## src/rtl/ucsbece154b_bp_ctrl_if.sv

```systemverilog
// Resolved control-flow record handshake from Execute into the branch predictor sequencer.
interface ucsbece154b_bp_ctrl_if #(
   parameter int NUM_GHR_BITS = 5
);
   logic                    res_valid;
   logic                    res_ready;
   logic [31:0]             res_pc;
   logic [31:0]             res_target;
   logic [6:0]              res_op;
   logic                    res_taken;
   logic                    res_mispredict;
   logic                    res_btbhit;
   logic [NUM_GHR_BITS-1:0] res_phtaddr;

   modport master (
      output res_valid, res_pc, res_target, res_op, res_taken,
             res_mispredict, res_btbhit, res_phtaddr,
      input  res_ready
   );

   modport slave (
      input  res_valid, res_pc, res_target, res_op, res_taken,
             res_mispredict, res_btbhit, res_phtaddr,
      output res_ready
   );
endinterface

```

## src/rtl/ucsbece154b_bp_ctrl.sv

```systemverilog
// Branch predictor sequencer: sweeps BTB/PHT clear after reset, queues resolved records
// from Execute and drains one per cycle into the predictor write ports.
module ucsbece154b_bp_ctrl #(
   parameter int NUM_BTB_ENTRIES = 32,
   parameter int NUM_GHR_BITS    = 5,
   parameter int FIFO_DEPTH      = 2,
   parameter int RECOVER_CYCLES  = 2,
   localparam int BI = $clog2(NUM_BTB_ENTRIES),
   localparam int G  = NUM_GHR_BITS
) (
   input  logic                 clk,
   input  logic                 reset_i,
   ucsbece154b_bp_ctrl_if.slave res,
   output logic [BI-1:0]        BTBwriteaddress_o,
   output logic [31:0]          BTBwritedata_o,
   output logic                 BTBclear_o,
   output logic                 BTB_we_o,
   output logic [G-1:0]         PHTwriteaddress_o,
   output logic                 PHTincrement_o,
   output logic                 PHTinit_o,
   output logic                 PHTwe_o,
   output logic                 GHRreset_o,
   output logic                 flush_o,
   output logic                 busy_o,
   output logic [15:0]          mispredict_cnt_o
);
   localparam int PHT_N   = 1 << G;
   localparam int SWEEP_N = (NUM_BTB_ENTRIES > PHT_N) ? NUM_BTB_ENTRIES : PHT_N;
   localparam int IW      = $clog2(SWEEP_N);
   localparam int AW      = $clog2(FIFO_DEPTH);
   localparam int RW      = (RECOVER_CYCLES > 1) ? $clog2(RECOVER_CYCLES) : 1;

   localparam logic [IW-1:0] IDX_LAST  = IW'(SWEEP_N - 1);
   localparam logic [IW-1:0] IDX_ONE   = IW'(1);
   localparam logic [AW:0]   FIFO_FULL = (AW+1)'(FIFO_DEPTH);
   localparam logic [AW:0]   CNT_ONE   = (AW+1)'(1);
   localparam logic [AW-1:0] PTR_ONE   = AW'(1);
   localparam logic [RW-1:0] RC_LAST   = RW'(RECOVER_CYCLES - 1);
   localparam logic [RW-1:0] RC_ONE    = RW'(1);

   localparam logic [6:0] OP_BRANCH = 7'b1100011;
   localparam logic [6:0] OP_JAL    = 7'b1101111;
   localparam logic [6:0] OP_JALR   = 7'b1100111;

   typedef enum logic [1:0] {
      INIT    = 2'd0,
      RUN     = 2'd1,
      RECOVER = 2'd2
   } state_e;

   // Records are decoded on entry so the queue holds only what the write rules need.
   typedef struct packed {
      logic [BI-1:0] btb_idx;
      logic [31:0]   target;
      logic          is_branch;
      logic          is_jump;
      logic          taken;
      logic          mispredict;
      logic          btbhit;
      logic [G-1:0]  phtaddr;
   } rec_t;

   state_e        state_q, state_d;
   logic [IW-1:0] idx_q, idx_d;
   logic [RW-1:0] rc_q, rc_d;
   logic [AW-1:0] wr_ptr_q, wr_ptr_d, rd_ptr_q, rd_ptr_d;
   logic [AW:0]   count_q, count_d;
   rec_t          mem_q [FIFO_DEPTH];
   rec_t          mem_d [FIFO_DEPTH];

   logic [BI-1:0] btb_addr_q, btb_addr_d;
   logic [31:0]   btb_data_q, btb_data_d;
   logic          btb_clear_q, btb_clear_d, btb_we_q, btb_we_d;
   logic [G-1:0]  pht_addr_q, pht_addr_d;
   logic          pht_inc_q, pht_inc_d, pht_init_q, pht_init_d, pht_we_q, pht_we_d;
   logic          ghr_reset_q, ghr_reset_d, flush_q, flush_d;
   logic          ready_q, ready_d, busy_q, busy_d;
   logic [15:0]   mispredict_cnt_q, mispredict_cnt_d;

   rec_t rec_in_s, head_s;
   logic push_s, pop_s;

   assign rec_in_s.btb_idx    = res.res_pc[BI+1:2];
   assign rec_in_s.target     = res.res_target;
   assign rec_in_s.is_branch  = (res.res_op == OP_BRANCH);
   assign rec_in_s.is_jump    = (res.res_op == OP_JAL) || (res.res_op == OP_JALR);
   assign rec_in_s.taken      = res.res_taken;
   assign rec_in_s.mispredict = res.res_mispredict;
   assign rec_in_s.btbhit     = res.res_btbhit;
   assign rec_in_s.phtaddr    = res.res_phtaddr;

   // Next-state, queue bookkeeping and next values of every registered output.
   always_comb begin
      state_d          = state_q;
      idx_d            = idx_q;
      rc_d             = rc_q;
      wr_ptr_d         = wr_ptr_q;
      rd_ptr_d         = rd_ptr_q;
      count_d          = count_q;
      mem_d            = mem_q;
      mispredict_cnt_d = mispredict_cnt_q;
      btb_addr_d       = '0;
      btb_data_d       = 32'h0000_0000;
      btb_clear_d      = 1'b0;
      btb_we_d         = 1'b0;
      pht_addr_d       = '0;
      pht_inc_d        = 1'b0;
      pht_init_d       = 1'b0;
      pht_we_d         = 1'b0;
      ghr_reset_d      = 1'b0;
      flush_d          = 1'b0;
      head_s           = mem_q[rd_ptr_q];
      push_s           = res.res_valid & ready_q;
      pop_s            = (state_q == RUN) && (count_q != '0);

      case (state_q)
         INIT: begin
            if (int'(idx_q) < NUM_BTB_ENTRIES) begin
               btb_we_d    = 1'b1;
               btb_clear_d = 1'b1;
               btb_addr_d  = idx_q[BI-1:0];
            end else begin
               btb_we_d    = 1'b0;
            end
            if (int'(idx_q) < PHT_N) begin
               pht_we_d    = 1'b1;
               pht_init_d  = 1'b1;
               pht_addr_d  = idx_q[G-1:0];
            end else begin
               pht_we_d    = 1'b0;
            end
            if (idx_q == IDX_LAST) begin
               ghr_reset_d = 1'b1;
               idx_d       = '0;
               state_d     = RUN;
            end else begin
               idx_d       = idx_q + IDX_ONE;
            end
         end
         RUN: begin
            if (push_s) begin
               mem_d[wr_ptr_q] = rec_in_s;
               wr_ptr_d        = wr_ptr_q + PTR_ONE;
            end else begin
               wr_ptr_d        = wr_ptr_q;
            end
            if (pop_s) begin
               rd_ptr_d = rd_ptr_q + PTR_ONE;
               if (head_s.is_branch) begin
                  pht_we_d   = 1'b1;
                  pht_addr_d = head_s.phtaddr;
                  pht_inc_d  = head_s.taken;
               end else begin
                  pht_we_d   = 1'b0;
               end
               if ((head_s.is_jump || (head_s.is_branch && head_s.taken)) &&
                   (!head_s.btbhit || head_s.mispredict)) begin
                  btb_we_d   = 1'b1;
                  btb_addr_d = head_s.btb_idx;
                  btb_data_d = head_s.target;
               end else begin
                  btb_we_d   = 1'b0;
               end
            end else begin
               rd_ptr_d = rd_ptr_q;
            end
            case ({push_s, pop_s})
               2'b10:   count_d = count_q + CNT_ONE;
               2'b01:   count_d = count_q - CNT_ONE;
               default: count_d = count_q;
            endcase
            // Everything queued behind a mispredicted record is wrong-path work.
            if (pop_s && head_s.mispredict) begin
               flush_d     = 1'b1;
               ghr_reset_d = 1'b1;
               count_d     = '0;
               wr_ptr_d    = '0;
               rd_ptr_d    = '0;
               rc_d        = '0;
               state_d     = RECOVER;
               mispredict_cnt_d = (mispredict_cnt_q == 16'hFFFF) ? mispredict_cnt_q
                                                                 : mispredict_cnt_q + 16'd1;
            end else begin
               state_d     = RUN;
            end
         end
         RECOVER: begin
            if (rc_q == RC_LAST) begin
               rc_d    = '0;
               state_d = RUN;
            end else begin
               rc_d    = rc_q + RC_ONE;
            end
         end
         default: begin
            state_d = INIT;
            idx_d   = '0;
         end
      endcase

      ready_d = (state_d == RUN) && (count_d != FIFO_FULL);
      busy_d  = (state_d != RUN);
   end

   // State, queue and output registers with synchronous reset.
   always_ff @(posedge clk) begin
      mem_q <= mem_d;
      if (reset_i) begin
         state_q          <= INIT;
         idx_q            <= '0;
         rc_q             <= '0;
         wr_ptr_q         <= '0;
         rd_ptr_q         <= '0;
         count_q          <= '0;
         mispredict_cnt_q <= 16'h0000;
         btb_addr_q       <= '0;
         btb_data_q       <= 32'h0000_0000;
         btb_clear_q      <= 1'b0;
         btb_we_q         <= 1'b0;
         pht_addr_q       <= '0;
         pht_inc_q        <= 1'b0;
         pht_init_q       <= 1'b0;
         pht_we_q         <= 1'b0;
         ghr_reset_q      <= 1'b0;
         flush_q          <= 1'b0;
         ready_q          <= 1'b0;
         busy_q           <= 1'b1;
      end else begin
         state_q          <= state_d;
         idx_q            <= idx_d;
         rc_q             <= rc_d;
         wr_ptr_q         <= wr_ptr_d;
         rd_ptr_q         <= rd_ptr_d;
         count_q          <= count_d;
         mispredict_cnt_q <= mispredict_cnt_d;
         btb_addr_q       <= btb_addr_d;
         btb_data_q       <= btb_data_d;
         btb_clear_q      <= btb_clear_d;
         btb_we_q         <= btb_we_d;
         pht_addr_q       <= pht_addr_d;
         pht_inc_q        <= pht_inc_d;
         pht_init_q       <= pht_init_d;
         pht_we_q         <= pht_we_d;
         ghr_reset_q      <= ghr_reset_d;
         flush_q          <= flush_d;
         ready_q          <= ready_d;
         busy_q           <= busy_d;
      end
   end

   assign res.res_ready       = ready_q;
   assign BTBwriteaddress_o   = btb_addr_q;
   assign BTBwritedata_o      = btb_data_q;
   assign BTBclear_o          = btb_clear_q;
   assign BTB_we_o            = btb_we_q;
   assign PHTwriteaddress_o   = pht_addr_q;
   assign PHTincrement_o      = pht_inc_q;
   assign PHTinit_o           = pht_init_q;
   assign PHTwe_o             = pht_we_q;
   assign GHRreset_o          = ghr_reset_q;
   assign flush_o             = flush_q;
   assign busy_o              = busy_q;
   assign mispredict_cnt_o    = mispredict_cnt_q;
endmodule

```

## src/flat_wrapper.sv

```systemverilog
// flat-port wrapper written by rule: the top's interface ports become plain ports
module ucsbece154b_bp_ctrl_flat 
#(
   parameter int NUM_BTB_ENTRIES = 32,
   parameter int NUM_GHR_BITS    = 5,
   parameter int FIFO_DEPTH      = 2,
   parameter int RECOVER_CYCLES  = 2,
   localparam int BI = $clog2(NUM_BTB_ENTRIES),
   localparam int G  = NUM_GHR_BITS
)
  (clk, reset_i, BTBwriteaddress_o, BTBwritedata_o, BTBclear_o, BTB_we_o, PHTwriteaddress_o, PHTincrement_o, PHTinit_o, PHTwe_o, GHRreset_o, flush_o, busy_o, mispredict_cnt_o, res_res_valid, res_res_pc, res_res_target, res_res_op, res_res_taken, res_res_mispredict, res_res_btbhit, res_res_phtaddr, res_res_ready);
  ucsbece154b_bp_ctrl_if #(.NUM_GHR_BITS(NUM_GHR_BITS)) res_i ();
  input  logic clk;
  input  logic reset_i;
  output logic [BI-1:0] BTBwriteaddress_o;
  output logic [31:0] BTBwritedata_o;
  output logic BTBclear_o;
  output logic BTB_we_o;
  output logic [G-1:0] PHTwriteaddress_o;
  output logic PHTincrement_o;
  output logic PHTinit_o;
  output logic PHTwe_o;
  output logic GHRreset_o;
  output logic flush_o;
  output logic busy_o;
  output logic [15:0] mispredict_cnt_o;
  input wire logic [$bits(res_i.res_valid)-1:0] res_res_valid;
  input wire logic [$bits(res_i.res_pc)-1:0] res_res_pc;
  input wire logic [$bits(res_i.res_target)-1:0] res_res_target;
  input wire logic [$bits(res_i.res_op)-1:0] res_res_op;
  input wire logic [$bits(res_i.res_taken)-1:0] res_res_taken;
  input wire logic [$bits(res_i.res_mispredict)-1:0] res_res_mispredict;
  input wire logic [$bits(res_i.res_btbhit)-1:0] res_res_btbhit;
  input wire logic [$bits(res_i.res_phtaddr)-1:0] res_res_phtaddr;
  output wire logic [$bits(res_i.res_ready)-1:0] res_res_ready;
  assign res_i.res_valid = res_res_valid;
  assign res_i.res_pc = res_res_pc;
  assign res_i.res_target = res_res_target;
  assign res_i.res_op = res_res_op;
  assign res_i.res_taken = res_res_taken;
  assign res_i.res_mispredict = res_res_mispredict;
  assign res_i.res_btbhit = res_res_btbhit;
  assign res_i.res_phtaddr = res_res_phtaddr;
  assign res_res_ready = res_i.res_ready;
  ucsbece154b_bp_ctrl #(.NUM_BTB_ENTRIES(NUM_BTB_ENTRIES), .NUM_GHR_BITS(NUM_GHR_BITS), .FIFO_DEPTH(FIFO_DEPTH), .RECOVER_CYCLES(RECOVER_CYCLES)) u_core (.clk(clk), .reset_i(reset_i), .res(res_i), .BTBwriteaddress_o(BTBwriteaddress_o), .BTBwritedata_o(BTBwritedata_o), .BTBclear_o(BTBclear_o), .BTB_we_o(BTB_we_o), .PHTwriteaddress_o(PHTwriteaddress_o), .PHTincrement_o(PHTincrement_o), .PHTinit_o(PHTinit_o), .PHTwe_o(PHTwe_o), .GHRreset_o(GHRreset_o), .flush_o(flush_o), .busy_o(busy_o), .mispredict_cnt_o(mispredict_cnt_o));
endmodule
```

## config.mk

```make
export PLATFORM = asap7
export DESIGN_NAME = ucsbece154b_bp_ctrl_flat
export DESIGN_NICKNAME = d
export VERILOG_FILES = /design/src/rtl/ucsbece154b_bp_ctrl_if.sv /design/src/rtl/ucsbece154b_bp_ctrl.sv /design/src/flat_wrapper.sv
export SDC_FILE = /design/constraint.sdc
export NUM_CORES = 1
export LEC_CHECK = 0
export BUFFER_PORTS_ARGS = -buffer_cell BUFx4_ASAP7_75t_R
export CORE_ASPECT_RATIO = 0.9
export CORE_MARGIN = 1
export CORE_UTILIZATION = 40
export CORNER = BC
export CTS_BUF_LIST = BUFx4_ASAP7_75t_R BUFx8_ASAP7_75t_R
export DETAILED_ROUTE_END_ITERATION = 10
export PLACE_DENSITY = 0.64
export SYNTH_ARGS = -nofsm -noshare
export SYNTH_HDL_FRONTEND = slang
export SYNTH_SLANG_ARGS = --single-unit
```

## constraint.sdc

```tcl
# times in ps, capacitances in fF
create_clock -name clk -period 470 [get_ports clk]
set_input_delay 23.5 -clock clk [delete_from_list [all_inputs] [get_ports clk]]
set_output_delay 23.5 -clock clk [all_outputs]
set_load 10 [all_outputs]
```

==> results.md, run 1 <==
* Routed len/inst at 1.62 um
* DP Wirelength at 1140 um
* Initial DRT Pass Iterations at 3
* Critical Path Start Type: register
* RR Startpoint: u_core.state_q[0]$_SDFF_PP0_
* Rows at 55
* Nets at slightly above 1000
* Min Hold Slack at about 4.5 ps
* Post-route core utilization at ~50%
* Max-cap viol count at 0
* Clk Latency, worst-skew pair at 59 ps
* Worst path buffer plus inverter count at 2
* Design area at 124 um2
* Crit path largest cell delay at about 73 ps
* Kind of critical path: reg2reg
* Fmax at 3.49 GHz
* Most common cell after layout, fill and taps aside: DFFHQNx1
* Slowest cell on crit path: AND3x2
* Post-synthesis average cell area at 0.133 um2
* Final min period at 287 ps
* Worst Max-Slew Pin Slew at 155 ps
* Status: completed
* Mapped Area at roughly 100 um2
* Worst EP required at 524 ps
* Yosys cell types at 34
* Vias in the first global route at 6251
* Synth Instances at 752
* Fin crit share at 61.0%
* GP Congestion at 0.515
* DR iter-0 viols at 125
* YS warnings at 1
* R2r setup slk at between 150 and 200 ps
* Critical-path maximum fanout at 55
* Worst vdd ir at roughly 0.0044 V
* Leak at between 0.08 and 0.09 uW
* Die X at ~19 um
* Pint at 810 uW
* Via count at 6465
* Setup TNS at 0 ps
* Postcts setup bufs at 0
* # IOs at 149
* HP Start: res_res_target[24]
* Port buffer count at 121
* Largest net degree at the start of global routing at 56
* Multi-input logic area at 40.2 um2
* Clock-pin slew on the worst setup and hold paths at 18 ps
* Vias/cell at ~6
* Sequential Power Share at roughly 54%
* Switching part of the total at 23.6%
* Pwr Density at 8570 nW/um2
* R2R depth at 6
* Min-Delay Endpoint: u_core.mem_q[34]$_DFFE_PP_
* Hold path depth at 4
* CTS tree: built
* Global-route wire length before repair at 2840 um
* CTS Buffer Depth at 2
* Core area at 246 um2
* Hold Buf Count CTS at 95
* Layout Area Growth over Synthesis at 23.9%
* Hold Fails Final Rpt at 0
* Worst setup EP type: register
* Synth Net Count at 834
* Worst-path cell chain: INVx5 -> AND2x2 -> AND3x2 -> BUFx6f -> NOR2x1 -> AO21x1
* Worst Path Arrival at 341 ps
* Total Routed Length at 1740 um
* Ant diodes at 0
* HP Class: in2reg
* Residual DRC at 0
* FF+latch area at about 50 um2
* Sequential-to-total area share from yosys stat at 50.3%
* Most frequent cells in the layout: 172 x DFFHQNx1, 122 x BUFx4, 115 x INVx1
* GRT Total Usage at under 10%
* Gate power share at under 10%
* GR Overflow Total at 0
* Clock sinks at 172
* CTS H-tree lvls at 4
* Share of layout cells above drive strength 1 at 35.9%
* Delay-heaviest family, CP: simple AND/OR/NAND/NOR gates
* Clk pwr share at just under 40%
* Die area at 317 um2
* Slew HR at 51.5%
* Clock Tree Root: BUFx4
* Area after DPL at ~110 um2
* ANT nets after route at 0
* Starting Density at 40.5%
* CTS buffer count at 17
* Net switching power at approximately 250 uW
* Clk_skew at between 4 and 5 ps
* Fillers at around 1300
* Synth Register Bits at 172
* Post-layout power at between 1000 and 1500 uW
* Worst R2R End: u_core.mem_q[3]$_DFFE_PP_
* RSZ-0062 raised after global routing: no
* Final-report max-slew violation count at 0
* Post_cts resized at 0
* Final setup viols at 0
* Die Y at 17.0 um
==> metal layers <==
metal / track usage [%] / vias to the layer above / share of wire (%) / wire [um]
M1: - / 2807 / - / -
M2: 15.6 / 3318 / 42 / 725
M3: 13.4 / 261 / 46 / 799
M4: 2.53 / 79 / 7.9 / 138
M5: 2.67 / 0 / 4.1 / 72
M6: 0 / 0 / 0 / 0
M7: 0 / - / 0 / 0
==> cell type report <==
cell class                      count  share of cell area (%)
Clock buffer                       20                    2.77
Clock inverter                     12                    1.18
Inverter                          117                    4.20
Multi-Input combinational cell    417                    32.5
Sequential cell                   172                    40.6
Tap cell                          110                    2.60
Timing Repair Buffer              222                    16.1
==> registers in the layout, summed over array words and instances, names as in the netlist, 2 cells and up <==
name	count
u_core.state_q	2
u_core.PHTwriteaddress_o	5
u_core.BTBwriteaddress_o	5
u_core.mispredict_cnt_o	16
u_core.mem_q	94
u_core.BTBwritedata_o	32
u_core.idx_q	5
u_core.count_q	2
==> per-stage QoR <==
stage | std cells | worst slack, ps
final | 1070 | 183
after floorplan | 752 | 268
after CTS | 1070 | 187
after detailed placement | 943 | 182
after global routing | 1070 | 175
after global placement | 943 | 183
==> kinds of logic (layout without fill, tap and decap cells) <==
kind of cell,after synthesis,count (layout),share of synthesized area (%)
DFF,172,172,50.3
buffers and inverters,163,371,9.42
AOI/OAI and AO/OA,187,187,19.2
and+or+nand+nor,225,225,20.3
xor gates and xnor gates,5,5,0.804
==> how the worst max path moves through the flow <==
stage / startpoint / to / slack, ps / depth (start not counted)
global route: u_core.state_q[0]$_SDFF_PP0_ / u_core.mem_q[3]$_DFFE_PP_ / 175 / 6
finish: u_core.state_q[0]$_SDFF_PP0_ / u_core.mem_q[3]$_DFFE_PP_ / 183 / 6
CTS: u_core.rd_ptr_q$_SDFFE_PP0P_ / u_core.BTBwritedata_o[26]$_SDFF_PP0_ / 187 / 6
global placement: u_core.rd_ptr_q$_SDFFE_PP0P_ / u_core.BTBwritedata_o[27]$_SDFF_PP0_ / 183 / 6
floorplan: u_core.res.res_ready$_SDFF_PP0_ / u_core.mem_q[0]$_DFFE_PP_ / 268 / 8
detailed placement: u_core.rd_ptr_q$_SDFFE_PP0P_ / u_core.BTBwritedata_o[24]$_SDFF_PP0_ / 182 / 6
==> tightest hold or removal path: stages <==
cell	delay (ps)
BUFx2	10
BUFx4	17
BUFx2	13
AO21x1	14
==> synth_stat cells <==
cell type,instances,area [um2]
DFFHQNx1,172,50.2
INVx1,115,5.03
AO21x1,106,9.27
NOR2x1,102,8.92
NAND2x1,53,4.64
OA211x2,40,4.67
BUFx2,32,2.33
AND2x2,19,1.66
AND3x1,11,0.962
OR3x1,10,0.875
OR2x2,9,0.787
OR4x1,9,0.919
OA21x2,8,0.816
OAI21x1,8,0.933
AOI21x1,7,0.816
BUFx3,7,0.612
AO32x1,6,0.700
BUFx6f,5,0.729
OAI22x1,5,0.729
XNOR2x2,5,0.802
AOI211x1,4,0.700
AND4x1,3,0.306
AND5x1,2,0.233
BUFx12f,2,0.525
NAND2x2,2,0.292
OR5x1,2,0.233
AND3x2,1,0.102
AO221x1,1,0.146
AO31x2,1,0.233
INVx2,1,0.0583
INVx5,1,0.102
NOR3x1,1,0.160
OA22x2,1,0.146
OR4x2,1,0.117
==> power groups by stage <==
stage / Combinational (uW) / Sequential [uW] / Clock, uW
finish: 70.5 / 570 / 419
global route: 73.9 / 570 / 441
CTS: 70.9 / 570 / 425
detailed placement: 53.3 / 589 / 0
global placement: 53.2 / 589 / 0
floorplan: 30.5 / 589 / 0
Power figures use the tool's default switching activity.
==> run 2, diff against run 1 <==
- clock period: 470 -> 280 ps (I/O delays scaled with it)
==> run 2 against run 1 <==
  * Global-route usage is 0.35 points higher
  * Clock-buffer cell count is 1 lower
  * Total power is 68% higher
  * Die area stayed put
  * Highest routed layer unchanged
==> results.md, run 2 (synthesis gave the netlist of run 1 again) <==
* Fmax at 4.28 GHz
* Design area at 130 um2
* Crit. path cell count at 7
* Fillers at 1279
* Clk Latency, worst-skew pair at about 59 ps
* Core area at around 250 um2
* Rows at 55
* Final-report max-slew violation count at 0
* CTS H-tree lvls at 4
* CTS tree: built
* CTS buffer count at 17
* Most common cell after layout, fill and taps aside: BUFx2
* Worst vdd ir at roughly 0.0075 V
* Slew HR at between 60% and 70%
* Crit path largest cell delay at 65 ps
* Share of layout cells above drive strength 1 at 41.7%
* Post-layout power at between 1500 and 2000 uW
* Fin crit share at 83.5%
* Hold path depth at 4
* Worst Setup Slack post-DPL at about 54 ps
* Final min period at 234 ps
* Status: completed
* Hold Fails Final Rpt at 0
* GP Congestion at 0.537
* Final setup viols at 0
* Post-route core utilization at 53.0%
* Largest Register: u_core.mem_q
* Worst EP required at between 300 and 400 ps
* Routed len/inst at 1.56 um
* Die area at 317 um2
* Setup WS post-layout at roughly 46 ps
* Setup TNS at 0 ps
* Worst path buffer plus inverter count at 3
* Clk_skew at 3.84 ps
* DR iter-0 viols at 170
* HP Class: in2reg
* Most frequent cells in the layout: 185 x BUFx2, 172 x DFFHQNx1, 123 x BUFx4
* Worst Max-Slew Pin Slew at 111 ps
* Die X at roughly 19 um
* Nets at 1124
* Die Y at 17.0 um
* Port buffer count at 121
* Critical Path Start Type: register
* DP Wirelength at 1170 um
* Area after DPL at 112 um2
* Layout Area Growth over Synthesis at 30.8%
* # IOs at between 100 and 150
* GR Overflow Total at 0
* Worst Path Arrival at 288 ps
* Clock-pin slew on the worst setup and hold paths at approximately 16 ps
* Clock sinks at 172
* Via count at 6891
* Kind of critical path: reg2reg
* Starting Density at 40.5%
* Clock Tree Root: BUFx4
* ANT nets after route at 0
* Residual DRC at 0
* RSZ-0062 raised after global routing: no
* Vias in the first global route at roughly 6800
* Ant diodes at 0
* Slowest cell on crit path: DFFHQNx1
* Total Routed Length at 1820 um
* Pwr Density at between 10000 and 15000 nW/um2
* Leak at 0.0870 uW
* Postcts setup bufs at 0
* Initial DRT Pass Iterations at 4
* R2R depth at 7
* Worst setup EP type: register
* Max-cap viol count at 0
* Delay-heaviest family, CP: simple AND/OR/NAND/NOR gates
* GRT Total Usage at 7.29%
* Vias/cell at about 5.9
* Global-route wire length before repair at roughly 3000 um
* Largest net degree at the start of global routing at 63
* Max FFs per register at 94
* CTS Buffer Depth at 2
* Worst-path cell chain: INVx5 -> AND2x2 -> AND3x2 -> BUFx3 -> NOR2x1 -> AO21x1 -> BUFx2
* Critical-path maximum fanout at 24
[run 2: cell count changes in the layout (fill, tap and decap cells not counted), moves of 2 or more]
cell,change
BUFx3,+4
INVx5,-2
BUFx2,+90
BUFx8,-2
[run 2: final timing paths]
path / from / end / slack [ps]
worst max-delay path: u_core.state_q[0]$_SDFF_PP0_ / u_core.mem_q[74]$_DFFE_PP_ / 46
worst min-delay path: reset_i / u_core.PHTwriteaddress_o[2]$_SDFF_PP0_ / 2
worst max register to register: u_core.state_q[0]$_SDFF_PP0_ / u_core.mem_q[74]$_DFFE_PP_ / 46
worst min register to register: u_core.idx_q[3]$_SDFFE_PP0N_ / u_core.PHTwriteaddress_o[3]$_SDFF_PP0_ / 38
[run 2: metrics by stage]
stage	instances	hold WS [ps]
2_1_floorplan	752	17.6
3_3_place_gp	948	35.3
3_5_place_dp	948	35.5
4_1_cts	1165	0.0383
5_1_grt	1165	0.455
6_report	1165	1.69
[run 2: what timing repair did]
item,in CTS,in global routing
endpoints found under the hold margin,112,0
hold buffers,185,0
resized for setup,0,0
[run 2: layout make-up]
type / count / area (um2) / share of cell area, %
clock buffer: 19 / 3.18 / 2.44
clock inverter: 13 / 1.53 / 1.17
inverter: 117 / 5.19 / 3.98
multi-input combinational: 417 / 40.2 / 30.8
sequential: 172 / 50.2 / 38.5
tap: 110 / 3.21 / 2.46
timing repair buffer: 317 / 27.0 / 20.7
[run 2: worst register-to-register path: cells and delay by family (launching register included)]
family          cells  stage delay, ps
flops               1              65
simple gates        3              81
compound gates      1              17
buf+inv             3              67
[run 2: power by group]
part           switching, uW  leakage (uW)  internal, uW  total [uW]
clock                    360       0.00355           320         680
combinational           50.3        0.0588          88.7         139
sequential              12.5        0.0247           944         957
total                    423        0.0870          1350        1780
[run 2: metal layers]
layer,vias to the layer above,routed length (um),track usage (%)
M7,-,0,0
M6,0,0,0
M5,0,61,2.11
M4,77,126,2.92
M3,224,848,14.3
M2,3593,779,16.4
M1,2997,-,-
==> run 3, diff against run 2 <==
- ABC_AREA: unset -> 1
- PLACE_DENSITY: 0.64 -> 0.66
- clock period: 280 -> 190 ps (I/O delays scaled with it)
==> run 3 against run 2 <==
  * The run now ends with negative setup slack unresolved
  * Final area is 11% higher
  * Worst setup slack worse by 48 ps
  * Critical path depth is 1 higher
  * Die area is 6.0% higher
  * Sequential share of layout area is 3.8 points lower
  * Via count is 8.6% higher
  * Clock skew is 2.1 ps higher
==> results.md, run 3 <==
* Status: finished, violations left
* Violated checks: negative setup slack
* Post-synthesis xor/xnor area fraction at 1.36%
* Count leader, synth: DFFHQNx1
* Compound-Gate Fraction of Synth Area at 18.0%
* Die area at ~340 um2
* Share of flip-flops with an asynchronous set or reset at 0%
* Post-synth top cells: 172 x DFFHQNx1, 122 x INVx1, 116 x AO21x1
* R2r setup slk at -1 ps
* Gate power share at 6.3%
* Clk_skew at 5.94 ps
* Starting Density at 40.4%
* Vias in the first global route at roughly 7300
* Slew HR at roughly three fifths
* Non-Filler Instances at 1279
* Sequential Power Share at 52.2%
* CTS H-tree lvls at 4
* Max FFs per register at 94
* Final-report max-slew violation count at 0
* Yosys cell types at 31
* Pwr Density at roughly 18000 nW/um2
* YS warnings at 1
* Worst Setup Slack post-DPL at -0.454 ps
* Fin crit share at 101%
* Area leader, netlist: DFFHQNx1
* GR Overflow Total at 0
* Sequential-to-total area share from yosys stat at between 40% and 50%
* Clock sinks at 172
* Residual DRC at 0
* Area share of fa/ha/maj cells after synthesis at 0%
* Pint at roughly 1900 uW
* Synth Instances at 823
* Synth Net Count at 905
* Worst setup EP type: register
* ANT nets after route at 0
* Largest family of logic cells by synthesized area: simple AND/OR/NAND/NOR gates
* Final min period at 191 ps
* Area after DPL at 124 um2
* DR iter-0 viols at 79
* Synth Register Bits at 172
* CTS tree: built
* Top cell type's share of synthesized area at ~47%
* Max-cap viol count at 0
* GRT Total Usage at 7.34%
* Leak at 0.102 uW
* Port buffer count at 121
* Via count at about 7500
* Core area at around 260 um2
* Post-layout power at ~2600 uW
* Worst Path Arrival at about 240 ps
* Area share of and/or/nand/nor cells after synthesis at 24.6%
* Design area at 145 um2
* Clk pwr share at 41.5%
* RR Startpoint: u_core.state_q[0]$_SDFF_PP0_
* Nets at roughly 1200
* Initial DRT Pass Iterations at 3
* Largest cells by area after synthesis: DFFHQNx1 47%, AO21x1 9.5%, NOR2x1 9.3%, INVx1 5.0%, NAND2x1 4.6%
* Kind of critical path: reg2reg
* Critical-path maximum fanout at 11
* Setup WS post-layout at -1.46 ps
* Global-route wire length before repair at approximately 3200 um
* Ant diodes at 0
* R2R depth at 8
* Fillers at between 1000 and 1500
* Routed len/inst at 1.55 um
* Die Y at about 17 um
* Post-synthesis average cell area at 0.129 um2
* Fmax at 5.22 GHz
* Vias/cell at between 5 and 6
* DP Wirelength at 1330 um
* Largest Register: u_core.mem_q
* FF+latch area at between 50 and 60 um2
* GP Congestion at 0.517
* Critical Path Start Type: register
* Multi-input logic area at 47.9 um2
* CTS Buffer Depth at 2
* Worst R2R End: u_core.BTBwritedata_o[9]$_SDFF_PP0_
* Clk Latency, worst-skew pair at 62 ps
* Clock Tree Root: BUFx4
* Most used DFF post-synth: DFFHQNx1
* Die X at 19.2 um
* Switching part of the total at about a quarter
* CP endpoint: u_core.BTBwritedata_o[9]$_SDFF_PP0_
* Worst vdd ir at 0.00708 V
* Clock-pin slew on the worst setup and hold paths at 19 ps
* Largest net degree at the start of global routing at 66
* Rows at 57
* Most common cell after layout, fill and taps aside: BUFx2
* Total Routed Length at around 2000 um
* Post-placement cell count at 1064
* # IOs at around 150
* Share of layout cells above drive strength 1 at 43.9%
* RSZ-0062 raised after global routing: yes
* Worst Max-Slew Pin Slew at 125 ps
* CTS buffer count at 17
* Crit path launch: u_core.state_q[0]$_SDFF_PP0_
* Mapped Area at 106 um2
* Final setup viols at 6
* Most frequent cells in the layout: 177 x BUFx2, 170 x DFFHQNx1, 122 x BUFx4
* Worst EP required at 241 ps
* Hold Fails Final Rpt at 0
* HP Class: in2reg
* Layout Area Growth over Synthesis at 36.1%
* Net switching power at 681 uW
==> run 3: changes by cell type after synthesis, sizes merged, moves of 11 or more <==
cell	previous run	this run
AND3	12	41
OA211	40	1
NOR2	102	134
AOI21	7	23
AO21	106	117
OA21	8	37
==> run 3: cells by family after synthesis <==
| kind of cell | after synthesis |
|---|---|
| XOR/XNOR | 9 |
| AO/OA/AOI/OAI | 197 |
| flip-flops | 172 |
| buffers and inverters | 167 |
| AND/OR/NAND/NOR | 278 |
==> run 3: final cells by class <==
class	count	area share [%]
Sequential cell	172	34.6
Multi-Input combinational cell	484	33.1
Timing Repair Buffer	352	21.5
Inverter	125	3.85
Clock inverter	15	2.60
Tap cell	114	2.29
Clock buffer	17	2.00
==> run 3: routing by layer <==
layer | part of all wire [%] | global-route usage [%] | wire length [um] | up-vias
M5 | 3.0 | 2.17 | 60 | 0
M6 | 0 | 0 | 0 | 0
M2 | 42 | 16.3 | 824 | 3907
M3 | 48 | 14.7 | 952 | 273
M4 | 7.1 | 2.62 | 141 | 73
M7 | 0 | 0 | 0 | -
M1 | - | - | - | 3234
==> run 3: worst min-delay path by stage <==
| stage | start | to | slack, ps | cells after the start |
|---|---|---|---|---|
| after detailed placement | res_res_target[23] | u_core.mem_q[80]$_DFFE_PP_ | 31 | 2 |
| after CTS | res_res_target[7] | u_core.mem_q[64]$_DFFE_PP_ | 0.2 | 5 |
| final | res_res_target[24] | u_core.mem_q[81]$_DFFE_PP_ | 2 | 5 |
| after global placement | res_res_target[23] | u_core.mem_q[80]$_DFFE_PP_ | 31 | 2 |
| after floorplan | res_res_phtaddr[4] | u_core.mem_q[51]$_DFFE_PP_ | 13 | 1 |
| after global routing | res_res_target[0] | u_core.mem_q[10]$_DFFE_PP_ | 0.09 | 5 |
==> run 3: timing repair <==
item,4_1_cts,5_1_grt
setup buffers,0,5
endpoints found under the setup margin,1,39
cloned,0,2
resized for setup,0,7
hold buffers,165,12
endpoints found under the hold margin,120,15
==> run 3: power by group through the flow <==
stage / Clock (uW) / Combinational, uW / Sequential (uW)
2_1_floorplan: 0 / 39.4 / 1420
3_3_place_gp: 0 / 99.2 / 1420
3_5_place_dp: 0 / 98.8 / 1420
4_1_cts: 1100 / 160 / 1370
5_1_grt: 1140 / 173 / 1360
6_report: 1090 / 166 / 1370
==> run 3: stage by stage <==
stage,hold WS (ps),setup TNS (ps),util (%)
after CTS,0.226,0,54.3
after floorplan,13.1,-830,-
after detailed placement,31.4,-0.559,47.2
after global routing,0.0859,-58.9,55.0
final,1.97,-6.13,55.0
after global placement,31.2,0,47.2
==> run 3: worst max-delay path: stages (launching register included) <==
cell      delay, ps
DFFHQNx2         47
INVx3            10
NAND2x2          10
AOI21x1          22
AND2x4           18
NAND2x1           6
AO21x2           26
BUFx10           26
NOR2x2            8
